### src/rtl/samp_phase_ctrl.sv
// Sampling-switch phase sequencer: track window, guard intervals and SAR
// conversion enable, with single-frame and continuous operation.
module samp_phase_ctrl #(
  parameter int unsigned CNT_W = 8,
  parameter int unsigned DEAD  = 2
) (
  input  logic             clk,
  input  logic             rst_b,
  input  logic             start,
  input  logic             cont,
  input  logic [CNT_W-1:0] samp_len,
  input  logic             conv_done,
  output logic             samp,
  output logic             samp_b,
  output logic             conv_en,
  output logic             busy,
  output logic             frame_done
);

  typedef enum logic [2:0] {
    IDLE       = 3'd0,
    TRACK      = 3'd1,
    GUARD_PRE  = 3'd2,
    CONV       = 3'd3,
    GUARD_POST = 3'd4
  } state_t;

  localparam logic [CNT_W-1:0] DEAD_CNT = CNT_W'(DEAD);
  localparam logic [CNT_W-1:0] ONE_CNT  = CNT_W'(1);

  state_t           state, state_nxt;
  logic [CNT_W-1:0] cnt, cnt_nxt;
  logic [CNT_W-1:0] len_lat;
  logic             cnt_last;
  logic             samp_nxt, conv_en_nxt, busy_nxt, frame_done_nxt;

  // A zero-length track request still closes the switch for one cycle.
  assign len_lat  = (samp_len == '0) ? ONE_CNT : samp_len;
  assign cnt_last = (cnt <= ONE_CNT);

  // Next state, down-counter and the registered-output inputs.
  always_comb begin
    state_nxt      = state;
    cnt_nxt        = cnt;
    frame_done_nxt = 1'b0;

    case (state)
      IDLE: begin
        cnt_nxt = '0;
        if (start) begin
          state_nxt = TRACK;
          cnt_nxt   = len_lat;
        end
      end
      TRACK: begin
        if (cnt_last) begin
          state_nxt = GUARD_PRE;
          cnt_nxt   = DEAD_CNT;
        end else begin
          cnt_nxt = cnt - ONE_CNT;
        end
      end
      GUARD_PRE: begin
        if (cnt_last) begin
          state_nxt = CONV;
          cnt_nxt   = '0;
        end else begin
          cnt_nxt = cnt - ONE_CNT;
        end
      end
      CONV: begin
        if (conv_done) begin
          state_nxt = GUARD_POST;
          cnt_nxt   = DEAD_CNT;
        end
      end
      GUARD_POST: begin
        if (cnt_last) begin
          frame_done_nxt = 1'b1;
          if (cont) begin
            state_nxt = TRACK;
            cnt_nxt   = len_lat;
          end else begin
            state_nxt = IDLE;
            cnt_nxt   = '0;
          end
        end else begin
          cnt_nxt = cnt - ONE_CNT;
        end
      end
      default: begin
        state_nxt = IDLE;
        cnt_nxt   = '0;
      end
    endcase

    // Outputs follow the state being entered so they change on the same edge.
    samp_nxt    = (state_nxt == TRACK);
    conv_en_nxt = (state_nxt == CONV);
    busy_nxt    = (state_nxt != IDLE);
  end

  always_ff @(posedge clk or negedge rst_b) begin
    if (!rst_b) begin
      state      <= IDLE;
      cnt        <= '0;
      samp       <= 1'b0;
      samp_b     <= 1'b1;
      conv_en    <= 1'b0;
      busy       <= 1'b0;
      frame_done <= 1'b0;
    end else begin
      state      <= state_nxt;
      cnt        <= cnt_nxt;
      samp       <= samp_nxt;
      samp_b     <= ~samp_nxt;
      conv_en    <= conv_en_nxt;
      busy       <= busy_nxt;
      frame_done <= frame_done_nxt;
    end
  end

endmodule
### config.mk
export PLATFORM = ihp-sg13g2
export DESIGN_NAME = samp_phase_ctrl
export DESIGN_NICKNAME = d
export VERILOG_FILES = /design/src/rtl/samp_phase_ctrl.sv
export SDC_FILE = /design/constraint.sdc
export NUM_CORES = 1
export LEC_CHECK = 0
export ABC_AREA = 1
export BUFFER_PORTS_ARGS = -buffer_cell sg13g2_buf_2
export CAP_MARGIN = 10
export CORE_AREA = 25 25 88 91
export DETAILED_ROUTE_END_ITERATION = 8
export DIE_AREA = 0 0 113 116
export PLACE_DENSITY = 0.75
export SLEW_MARGIN = 10
export SYNTH_ARGS = -nofsm -noshare
export SYNTH_HDL_FRONTEND = slang
export SYNTH_SLANG_ARGS = --single-unit
### constraint.sdc
create_clock -name clk -period 0.9 [get_ports clk]
set_clock_uncertainty 0.05 [all_clocks]
set_input_delay 0.045 -clock clk [delete_from_list [all_inputs] [get_ports clk]]
set_output_delay 0.045 -clock clk [all_outputs]
set_load 0.01 [all_outputs]
==> impl.org, run 1 <==
** Status
- Result of the run :: finished with violations
- The final reports fail on negative setup slack.

** Synth
- The mapped netlist covers roughly 1700 sq um.
- The average instance in the mapped netlist occupies 13.3 sq um.
- Leading post-synthesis cells by cell area :: dfrbpq_1 (46%), nand2_1 (17%), inv_1 (5.7%)
- Fraction of post-synthesis cell area in the top cell type by area :: 0.458
- Post-synthesis instance total :: 129
- Measured against the total synthesized area, the mux share comes to 0.
- Compound-gate portion of the synthesized area :: 0.0816
- Simple-gate area share of the yosys netlist :: 0.373
- The share of the Yosys chip area taken by registers is 0.458.
- Syn nets :: 142
- Post-synthesis register bit count :: 16
- Total number of yosys warnings :: 1
- After synthesis, the netlist uses 21 different library cells.
- Of the total synthesized cell area, the portion taken by XOR and XNOR cells is 0.0169.
- After synthesis, the largest family of logic cells by area is simple AND/OR/NAND/NOR gates.
- dfrbpq_1 takes more of the synthesized area than any other cell.

** Pwr
- Static Leak :: about 110 nW
- Post-route total power :: roughly 0.0036 W
- Pwr Density :: ~1500 nW/um^2
- The worst-case IR drop observed on VDD is between 0.015 and 0.02 V.

** STA
- Worst Slack Setup Final :: -146 ps
- Period minus WS final :: roughly 1000 ps
- Final setup violating endpoints :: 16
- Count of pins over their slew limit :: 0
- The hold violation total from the final report came to 0.
- Highest Clock Rate :: 956 MHz
- Transition time at the pin with the least slew margin :: roughly 210 ps
- Headroom to the max-slew limit came out at 0.917.
- Final clock period utilization by the worst path :: 1.16
- The number of max-fanout violations in the final report is 0.
- Setup repair after global routing missed its margin :: yes

** Worst setup path
- The most critical setup path has its startpoint at cnt[2].
- CP Data Required Time :: ~920 ps
- Type of destination of the critical path :: flop
- Sequence of cells on the critical path :: nor2_2, nand2_2, nor2_2, nand3_1, nand2_2, buf_2, nand2b_1, nand3_1
- The setup check on the worst reg-to-reg path leaves a slack of -150 ps.
- Reg2reg start :: cnt[2]
- Capture point of the worst reg-to-reg path :: cnt[0]
- Critical path class :: flop to flop
- The slowest stage of the critical path is the dfrbpq_2 cell.
- Kind of start point of the critical path :: flop
- Biggest cell delay along the critical path :: between 150 and 200 ps
- Data arrives at the worst endpoint at approximately 1100 ps.
- R2R cell count :: 8
- Following the worst setup path forward leads to its endpoint at cnt[0].
- CP max FO :: 7

** Cells and area
- Share of cells above drive strength 1 :: 0.360
- In the final design database the tool counted roughly 210 nets.
- The library cell used most frequently in the layout, excluding fill and tap cells, is buf_1.
- Once layout is complete, the utilization of the core stands at 0.601.
- Area Overhead vs Synth :: 40.7%
- Antenna fix cells :: 0
- Layout filler cell count :: approximately 240
- Top library cells by usage in the layout, fill and taps aside :: buf_1 (36), nand2_1 (30), buf_2 (29)

** Routing
- After detailed routing, the average wire length per cell comes to around 20 um.
- Post-detailed-route DRC marker count :: 0
- In the routed layout, each cell is associated on average with a via count of between 5 and 6.
- The first detailed-routing pass ran for 4 iterations.
- The detailed router placed roughly 1.1k vias in this run.
- Iteration-0 DRC count of the detailed router :: 58
- Detailed Route WL :: 3950 um
- The count of nets left with antenna violations once routing finished came out at 0.

** Clock network
- The clock passes through at most 2 buffers.
- Clk Latency, worst-skew pair :: 190 ps
- Number of sinks driven by the clock tree :: 16
- Clk root buf :: buf_2
- TritonCTS built the clock tree.
- Clk slew on worst S/H paths :: around 50 ps
- Number of buffers added by the clock tree synthesis step :: 5
- H-tree depth reported by CTS :: 2

** Min path
- The tightest min-delay check is of the input port to flop type.
- Origin of the worst min-delay path :: samp_len[6]

** Floorplanning
- Width of the die :: roughly 110 um
- Initial Utilization :: 0.427
- Number of primary I/O pins :: 18
- In this run the vertical extent of the chip is about 120 um.
- The die covers 13,100 sq um.
- Standard-cell row count :: 17
- Count of inserted tapcells :: 0
- In this run the standard cell core region covers ~4000 sq um.

** Global routing
- The number of global-route vias before repair is around 1.1k.
- The first global-routing pass estimated 6260 um of wire.
- Initial antenna violation count :: 0
- Entering global routing, the biggest net connects 9 pins.
- Global routing finished with a remaining overflow of 0.
- In the global route stage, overall resource usage came out at 0.0431.

** Job
- # Max-Cap Violations :: 0

** Placement
- Quantity of I/O buffers inserted on ports :: 17
- Half-perimeter wire length of the detailed placement result :: about 2900 um
- The congestion estimate from routability-driven global placement came to roughly 0.54.
## kinds of logic after synthesis
logic type	count (synthesis)
and+or+nand+nor	75
buffers and inverters	21
DFF	16
AOI/OAI and AO/OA	15
xor gates and xnor gates	2
## metal layers
layer   share of wire  routed length [um]  GRT usage
Metal2           0.54                2140      0.113
Metal3           0.40                1570     0.0641
Metal4          0.062                 246          0
Metal5              0                   0          0
## stage by stage
step                      setup TNS (ps)  hold slack, ps  instances  setup slack (ps)  instance area [sq um]
after global placement              -447             171        176             -59.0                   2110
after detailed placement            -690             170        176             -85.8                   2110
after floorplan                     -263            92.0        129             -41.1                   1720
final                              -1770            13.1        197              -146                   2410
after global routing               -3060            10.8        197              -236                   2410
after CTS                           -654            10.5        192             -68.2                   2300
## timing repair
| item | CTS | global route |
|---|---|---|
| resized for setup | 13 | 17 |
| endpoints found under the hold margin | 1 | 0 |
| endpoints found under the setup margin | 12 | 16 |
| setup buffers | 7 | 5 |
| pin swaps | 4 | 6 |
| hold buffers | 1 | 0 |
## layout make-up
type / count / area [sq um] / area share
Multi-Input combinational cell: 92 / 873 / 0.362
Sequential cell: 16 / 797 / 0.331
Timing Repair Buffer: 61 / 544 / 0.226
Inverter: 20 / 129 / 0.0535
Clock buffer: 8 / 67.1 / 0.0279
## how the worst min path moves through the flow
| stage | end | slack [ps] | depth (start not counted) |
|---|---|---|---|
| floorplan | busy | 90 | 0 |
| finish | cnt[6] | 10 | 3 |
| global route | cnt[6] | 10 | 3 |
| global placement | samp_b | 170 | 1 |
| CTS | cnt[6] | 10 | 3 |
| detailed placement | samp_b | 170 | 1 |
## worst max-delay path: cells and delay by family (launching register included)
kind	cells	cell delay [ps]
flip-flops	1	190
AND/OR/NAND/NOR	7	580
buffers and inverters	1	120
## synthesized netlist by cell type
cell	n
a21o_1	1
o21ai_1	10
nor2b_2	1
nand2b_1	2
nand3b_1	2
nor3_1	3
inv_2	2
a21oi_1	4
inv_1	18
nor2b_1	1
nand4_1	1
buf_2	1
dfrbpq_1	16
nor3_2	2
nor4_1	1
nor2_1	9
nand3_1	5
nand2_1	39
xnor2_1	2
nand2_2	3
nor2_2	6
## flip-flops by register name, indices dropped and copies added (netlist names)
| signal | count |
|---|---|
| cnt | 8 |
| frame_done | 1 |
| samp_b | 1 |
| state | 3 |
| samp | 1 |
| conv_en | 1 |
| busy | 1 |
## where the power goes
part / switching [W] / internal (W)
combinational: 0.000980 / 0.000837
sequential: 0.0000933 / 0.00138
clock: 0.000161 / 0.000147
total: 0.00123 / 0.00236
(Power assumes the default switching activity.)
==> run 2: changes to the inputs <==
- SKIP_CTS_REPAIR_TIMING: unset -> 1
==> impl.org, run 2 (synthesis results as in run 1) <==
** Clock network
- In this run the deepest clock path goes through 2 buffers.
- Clk slew on worst S/H paths :: ~50 ps
- Counting every sink on the clock net gives 16.
- H-tree depth reported by CTS :: 2
- Clk root buf :: buf_2
- TritonCTS built the clock tree.
- Counting the buffers created by CTS gives 5.
- Clock latency on the worst-skew pair, taken at its later pin, is roughly 180 ps.

** STA
- Highest Clock Rate :: just under 1000 MHz
- The number of slew-limit violations in the final report is 0.
- Transition time at the pin with the least slew margin :: 196 ps
- Final count of hold timing violations :: 0
- The worst path in the final design needs a cycle of about 1000 ps, including I/O delays and setup.
- The worst pin sits at a relative slew slack of 0.922.
- In the finished design, the share of the clock period the worst path needs comes to 1.15.
- Final setup violating endpoints :: 16
- Setup repair after global routing could not meet its margin everywhere.
- Worst Slack Setup Final :: -135 ps
- The number of max-fanout violations in the final report is 0.

** Worst setup path
- Worst Path Buf+Inv :: 3
- CP Data Arrival Time :: roughly 1100 ps
- On the worst path, the slowest cell contributes a delay of around 190 ps.
- Cell class contributing the biggest share of worst-path delay :: simple AND/OR/NAND/NOR gates
- The critical path in this run is classified as flop to flop.
- CP max FO :: 3
- Most common cell type on the critical path :: nor2_2
- The worst setup path is captured at a flop.
- Sequence of cells on the critical path :: nor2_2, nand2_2, nor2_2, buf_1, buf_8, buf_2, o21ai_1, nand2_1, nor2_2, nor2_1
- Kind of start point of the critical path :: flop
- Worst-path cell with the longest stage delay :: dfrbpq_1
- For the worst setup path, the data required time is between 900 and 1000 ps.

** Pwr
- IR analysis of the VDD net gives a maximum drop of around 0.019 V.
- Dividing total power by cell area gives a power density of approximately 1500 nW/um^2.
- The analysis attributes to cell leakage a power of ~110 nW.

** Routing
- Post-detailed-route DRC marker count :: 0
- Once detail routing completed, the nets flagged for antenna violations numbered 0.
- The routed layout has 979 vias.
- The detailed router finished its first iteration with 45 violations.
- The routed design has 3630 um of wire.
- In the routed layout, each cell is associated on average with a via count of between 5 and 6.
- The first detailed-routing pass ran for 4 iterations.
- Detail-routed net length per standard cell :: roughly 19 um

** Floorplanning
- The initial utilization of the core area, before any placement, comes to 0.427.
- The die covers roughly 13,000 sq um.
- The region available for standard cell placement spans around 4000 sq um.
- For this floorplan the total number of well-tap instances is 0.
- Width of the die :: ~110 um
- In this run the vertical extent of the chip is 116 um.
- Standard-cell row count :: 17
- Number of primary I/O pins :: 18

** Global routing
- The number of global-route vias before repair came to 1,044.
- Grt ovf :: 0
- Entering global routing, the biggest net connects 9 pins.
- Wire length of the first global-routing pass :: slightly below 6000 um
- GR Util All Layers :: 0.0409
- Initial antenna violation count :: 0

** Cells and area
- Final core area utilization :: 0.573
- Antenna fix cells :: 0
- Layout filler cell count :: roughly 260
- Share of cells above drive strength 1 :: 0.300
- Max reg flops :: 8
- Most common cell after layout, fill and taps aside :: nand2_1
- cnt holds more flip-flops than any other register.
- The finished layout holds 190 standard cells, fillers aside.
- Top library cells by usage in the layout, fill and taps aside :: nand2_1 (34), buf_1 (31), buf_2 (28)
- Area Overhead vs Synth :: 34.2%
- Biggest registers after layout :: cnt: 8 flops, state: 3 flops
- Final-stage net count :: 202

** Min path
- The tightest min-delay check is of the input port to flop type.

** Placement
- Post-placement setup slack :: -85.8 ps
- In this run the tool buffered the top-level ports with 17 buffer cells.
- Placed cell count :: 176
- The congestion estimate from routability-driven global placement came to around 0.54.
- Half-perimeter wire length of the detailed placement result :: about 2900 um

** Status
- Result of the run :: finished with violations
- Violated checks :: negative setup slack

** Job
- # Max-Cap Violations :: 0
run 2: metrics by stage:
stage / hold WS, ps / setup TNS (ps) / area, sq um / power, W
3_3_place_gp: 171 / -447 / 2110 / 0.00284
2_1_floorplan: 92.0 / -263 / 1720 / 0.00233
6_report: 24.1 / -1510 / 2300 / 0.00338
4_1_cts: -31.4 / -961 / 2180 / 0.00321
3_5_place_dp: 170 / -690 / 2110 / 0.00290
5_1_grt: 16.5 / -2790 / 2300 / 0.00368
run 2: layout make-up:
cell class	count	area (sq um)	share of cell area
Timing Repair Buffer	54	475	0.207
Sequential cell	16	789	0.343
Inverter	20	116	0.0505
Clock buffer	8	67.1	0.0292
Multi-Input combinational cell	92	851	0.370
run 2: metal layers:
layer / vias up / routed length [um] / GRT usage
Metal1: 534 / - / -
Metal2: 420 / 2020 / 0.105
Metal3: 22 / 1480 / 0.0624
Metal4: 3 / 110 / 0
Metal5: - / 27 / 0
run 2: report_power, final:
group	internal, W	switching, W
Sequential	0.00137	0.0000933
Combinational	0.000735	0.000886
Clock	0.000147	0.000154
run 2: final timing paths:
path	from	end	slack [ps]	cells after the start
min in group asynchronous	rst_b	samp_b	340	2
max in group asynchronous	rst_b	conv_en	210	3
min reg2reg	cnt[7]	cnt[7]	320	3
min	conv_done	state[2]	20	3
max	cnt[2]	cnt[1]	-140	10
max reg2reg	cnt[2]	cnt[1]	-140	10
run 2: worst register-to-register path: stages (launching register included):
cell      delay (ps)
dfrbpq_1         190
nor2_2            70
nand2_2           80
nor2_2            80
buf_1             90
buf_8             80
buf_2             80
o21ai_1           60
nand2_1           50
nor2_2            30
nor2_1            40
==> run 3: changes to the inputs <==
- CTS_CLUSTER_SIZE: unset -> 7
- PLACE_DENSITY: 0.75 -> 0.68
==> impl.org, run 3 (synthesis results as in run 1) <==
** Min path
- For hold timing, the worst endpoint is state[2].
- The worst hold path was traced through 3 stages.
- Origin of the worst min-delay path :: conv_done
- Min-Delay Path Class :: input port to flop

** Pwr
- The analysis attributes to cell leakage a power of 113 nW.
- Power share of the clock group :: 0.087
- Internal cell power :: approximately 0.0023 W
- Net switching power :: about 0.0012 W
- Of the total power, registers draw 0.419.
- Summing internal, switching and leakage power gives ~0.0035 W.
- Of the total power, the share spent switching nets is 0.344.
- Maximum vdd ir drop :: approximately 0.021 V
- Pwr Density :: 1480 nW/um^2
- Of the total power, combinational logic draws 0.494.

** Floorplanning
- Count of inserted tapcells :: 0
- The floorplan step set the die height to between 100 and 150 um.
- Die area :: around 13,000 sq um
- In this run the horizontal extent of the chip is about 110 um.
- Standard-cell row count :: 17
- Number of primary I/O pins :: 18
- The floorplan step defined a core boundary enclosing 4010 sq um.
- For this configuration, the core starts out at a cell density of 0.427.

** Clock network
- Clk slew on worst S/H paths :: 50 ps
- Clk root buf :: buf_2
- In this run the number of H-tree levels came out at 2.
- CTS tree :: done
- Number of sinks driven by the clock tree :: 16
- Clock tree synthesis inserted a total of 5 buffers.
- Clk Latency, worst-skew pair :: ~190 ps
- No sink is reached through more buffers than the 2 on the longest clock path.

** Cells and area
- Final core area utilization :: 0.592
- Leaving out fill and tap cells, the most frequent cell in the layout is nand2_1.
- Total area of multi-input combinational cells :: 867 sq um
- Biggest registers after layout :: cnt: 8 flops, state: 3 flops
- The library cells used most frequently in the layout, excluding fill and tap cells, are nand2_1 (33), buf_1 (31), buf_2 (28).
- Share of cells above drive strength 1 :: 0.349
- Registers take approximately 790 sq um.
- Layout filler cell count :: approximately 240
- Max reg flops :: 8
- From synthesis to final layout, the design area changed by 38.7%.
- Fin area :: between 2000 and 2500 sq um
- 0 antenna diodes ended up in the layout.
- Final-stage net count :: 205
- Register with the most flip-flops :: cnt

** Job
- Max-cap violations in this run came to 0.

** STA
- The worst pin sits at a relative slew slack of 0.910.
- Based on the critical path, the design can be clocked at up to ~1000 MHz.
- Setup violations remaining at the end of the flow were counted as 13.
- Setup repair after global routing missed its margin :: yes
- Of the available clock period, the critical path in the final layout requires 1.13.
- The number of max-fanout violations in the final report was 0.
- Once routing completed, OpenROAD measured the worst setup slack at -120 ps.
- Transition time at the pin with the least slew margin :: 225 ps
- The hold violation total from the final report was 0.
- Count of pins over their slew limit :: 0
- Period minus WS final :: just over 1000 ps

** Global routing
- Entering global routing, the biggest net connects 9 pins.
- The number of global-route vias before repair is just under 1k.
- The initial antenna violation count was 0.
- Grt ovf :: 0
- For this run, the total global-route usage over all layers was measured as 0.0419.
- The first global-routing pass estimated approximately 6000 um of wire.

** Routing
- The first detailed-routing pass ran for 4 iterations.
- Iteration-0 DRC count of the detailed router :: between 80 and 90
- The routed layout has roughly 980 vias.
- Post-detailed-route DRC marker count :: 0
- Remaining antenna violation count after routing :: 0
- In the routed layout, each cell is associated on average with a via count of a little over 5.
- After detailed routing, the average wire length per cell comes to ~20 um.
- The routed design has approximately 3900 um of wire.

** Worst setup path
- CP Data Required Time :: about 930 ps
- CP max FO :: 5
- The startpoint identified for the worst register-to-register timing path is state[2].
- Kind of start point of the critical path :: flop
- Critical path class :: flop to flop
- R2R cell count :: 8
- The worst setup path is captured at a flop.
- Setup slack on the worst reg-to-reg path comes out at -120 ps.
- In this run the critical register-to-register path is captured at cnt[3].
- CP Data Arrival Time :: approximately 1100 ps

** Placement
- Final estimated routing congestion in global placement :: ~0.55
- Placement Cell Area :: between 2000 and 2500 sq um
- OpenSTA, run right after detailed placement, puts the worst setup slack at -130 ps.
- Buffers placed on the I/O ports in this run total 17.
- Half-perimeter wire length of the detailed placement result :: 3040 um

** Status
- The flow ran to the end, but the final reports show violations.
- Violated checks :: negative setup slack
-- run 3: critical path: stages, from the launching register on --
cell	delay [ps]
dfrbpq_2	200
inv_2	40
nor3_2	140
buf_2	120
nor3_2	50
buf_1	130
o21ai_1	70
nand2_1	70
nand2_1	40
-- run 3: per-stage QoR --
stage | cells | hold WS, ps | setup TNS, ps
after global placement | 180 | 171 | -730
final | 192 | 19.0 | -1080
after global routing | 192 | 20.6 | -2320
after detailed placement | 180 | 172 | -1130
after CTS | 187 | -33.7 | -1420
after floorplan | 129 | 92.0 | -263
-- run 3: worst max path at each step --
stage                  end  depth (start not counted)      from
finish              cnt[3]                          8  state[2]
global route        cnt[3]                          7  state[0]
CTS                 cnt[4]                          6  state[1]
detailed placement  cnt[4]                          6  state[1]
global placement    cnt[7]                          8    cnt[3]
floorplan           cnt[1]                          9    cnt[3]
-- run 3: layer usage --
metal,vias up,global-route usage,wire length (um)
Metal1,542,-,-
Metal2,408,0.109,2210
Metal3,23,0.0633,1540
Metal4,5,0,87
Metal5,-,0,22
-- run 3: cell type report --
type,count,area share
flip-flops and latches,16,0.335
multi-input cells,92,0.365
inverters,20,0.0550
repair buffers,57,0.220
clock buffers,7,0.0252
-- run 3: power by group through the flow --
stage	logic (W)	registers, W	clock network (W)
6_report	0.00173	0.00147	0.000304
5_1_grt	0.00192	0.00148	0.000350
4_1_cts	0.00146	0.00146	0.000315
3_5_place_dp	0.00145	0.00147	0
3_3_place_gp	0.00140	0.00147	0
2_1_floorplan	0.000840	0.00149	0
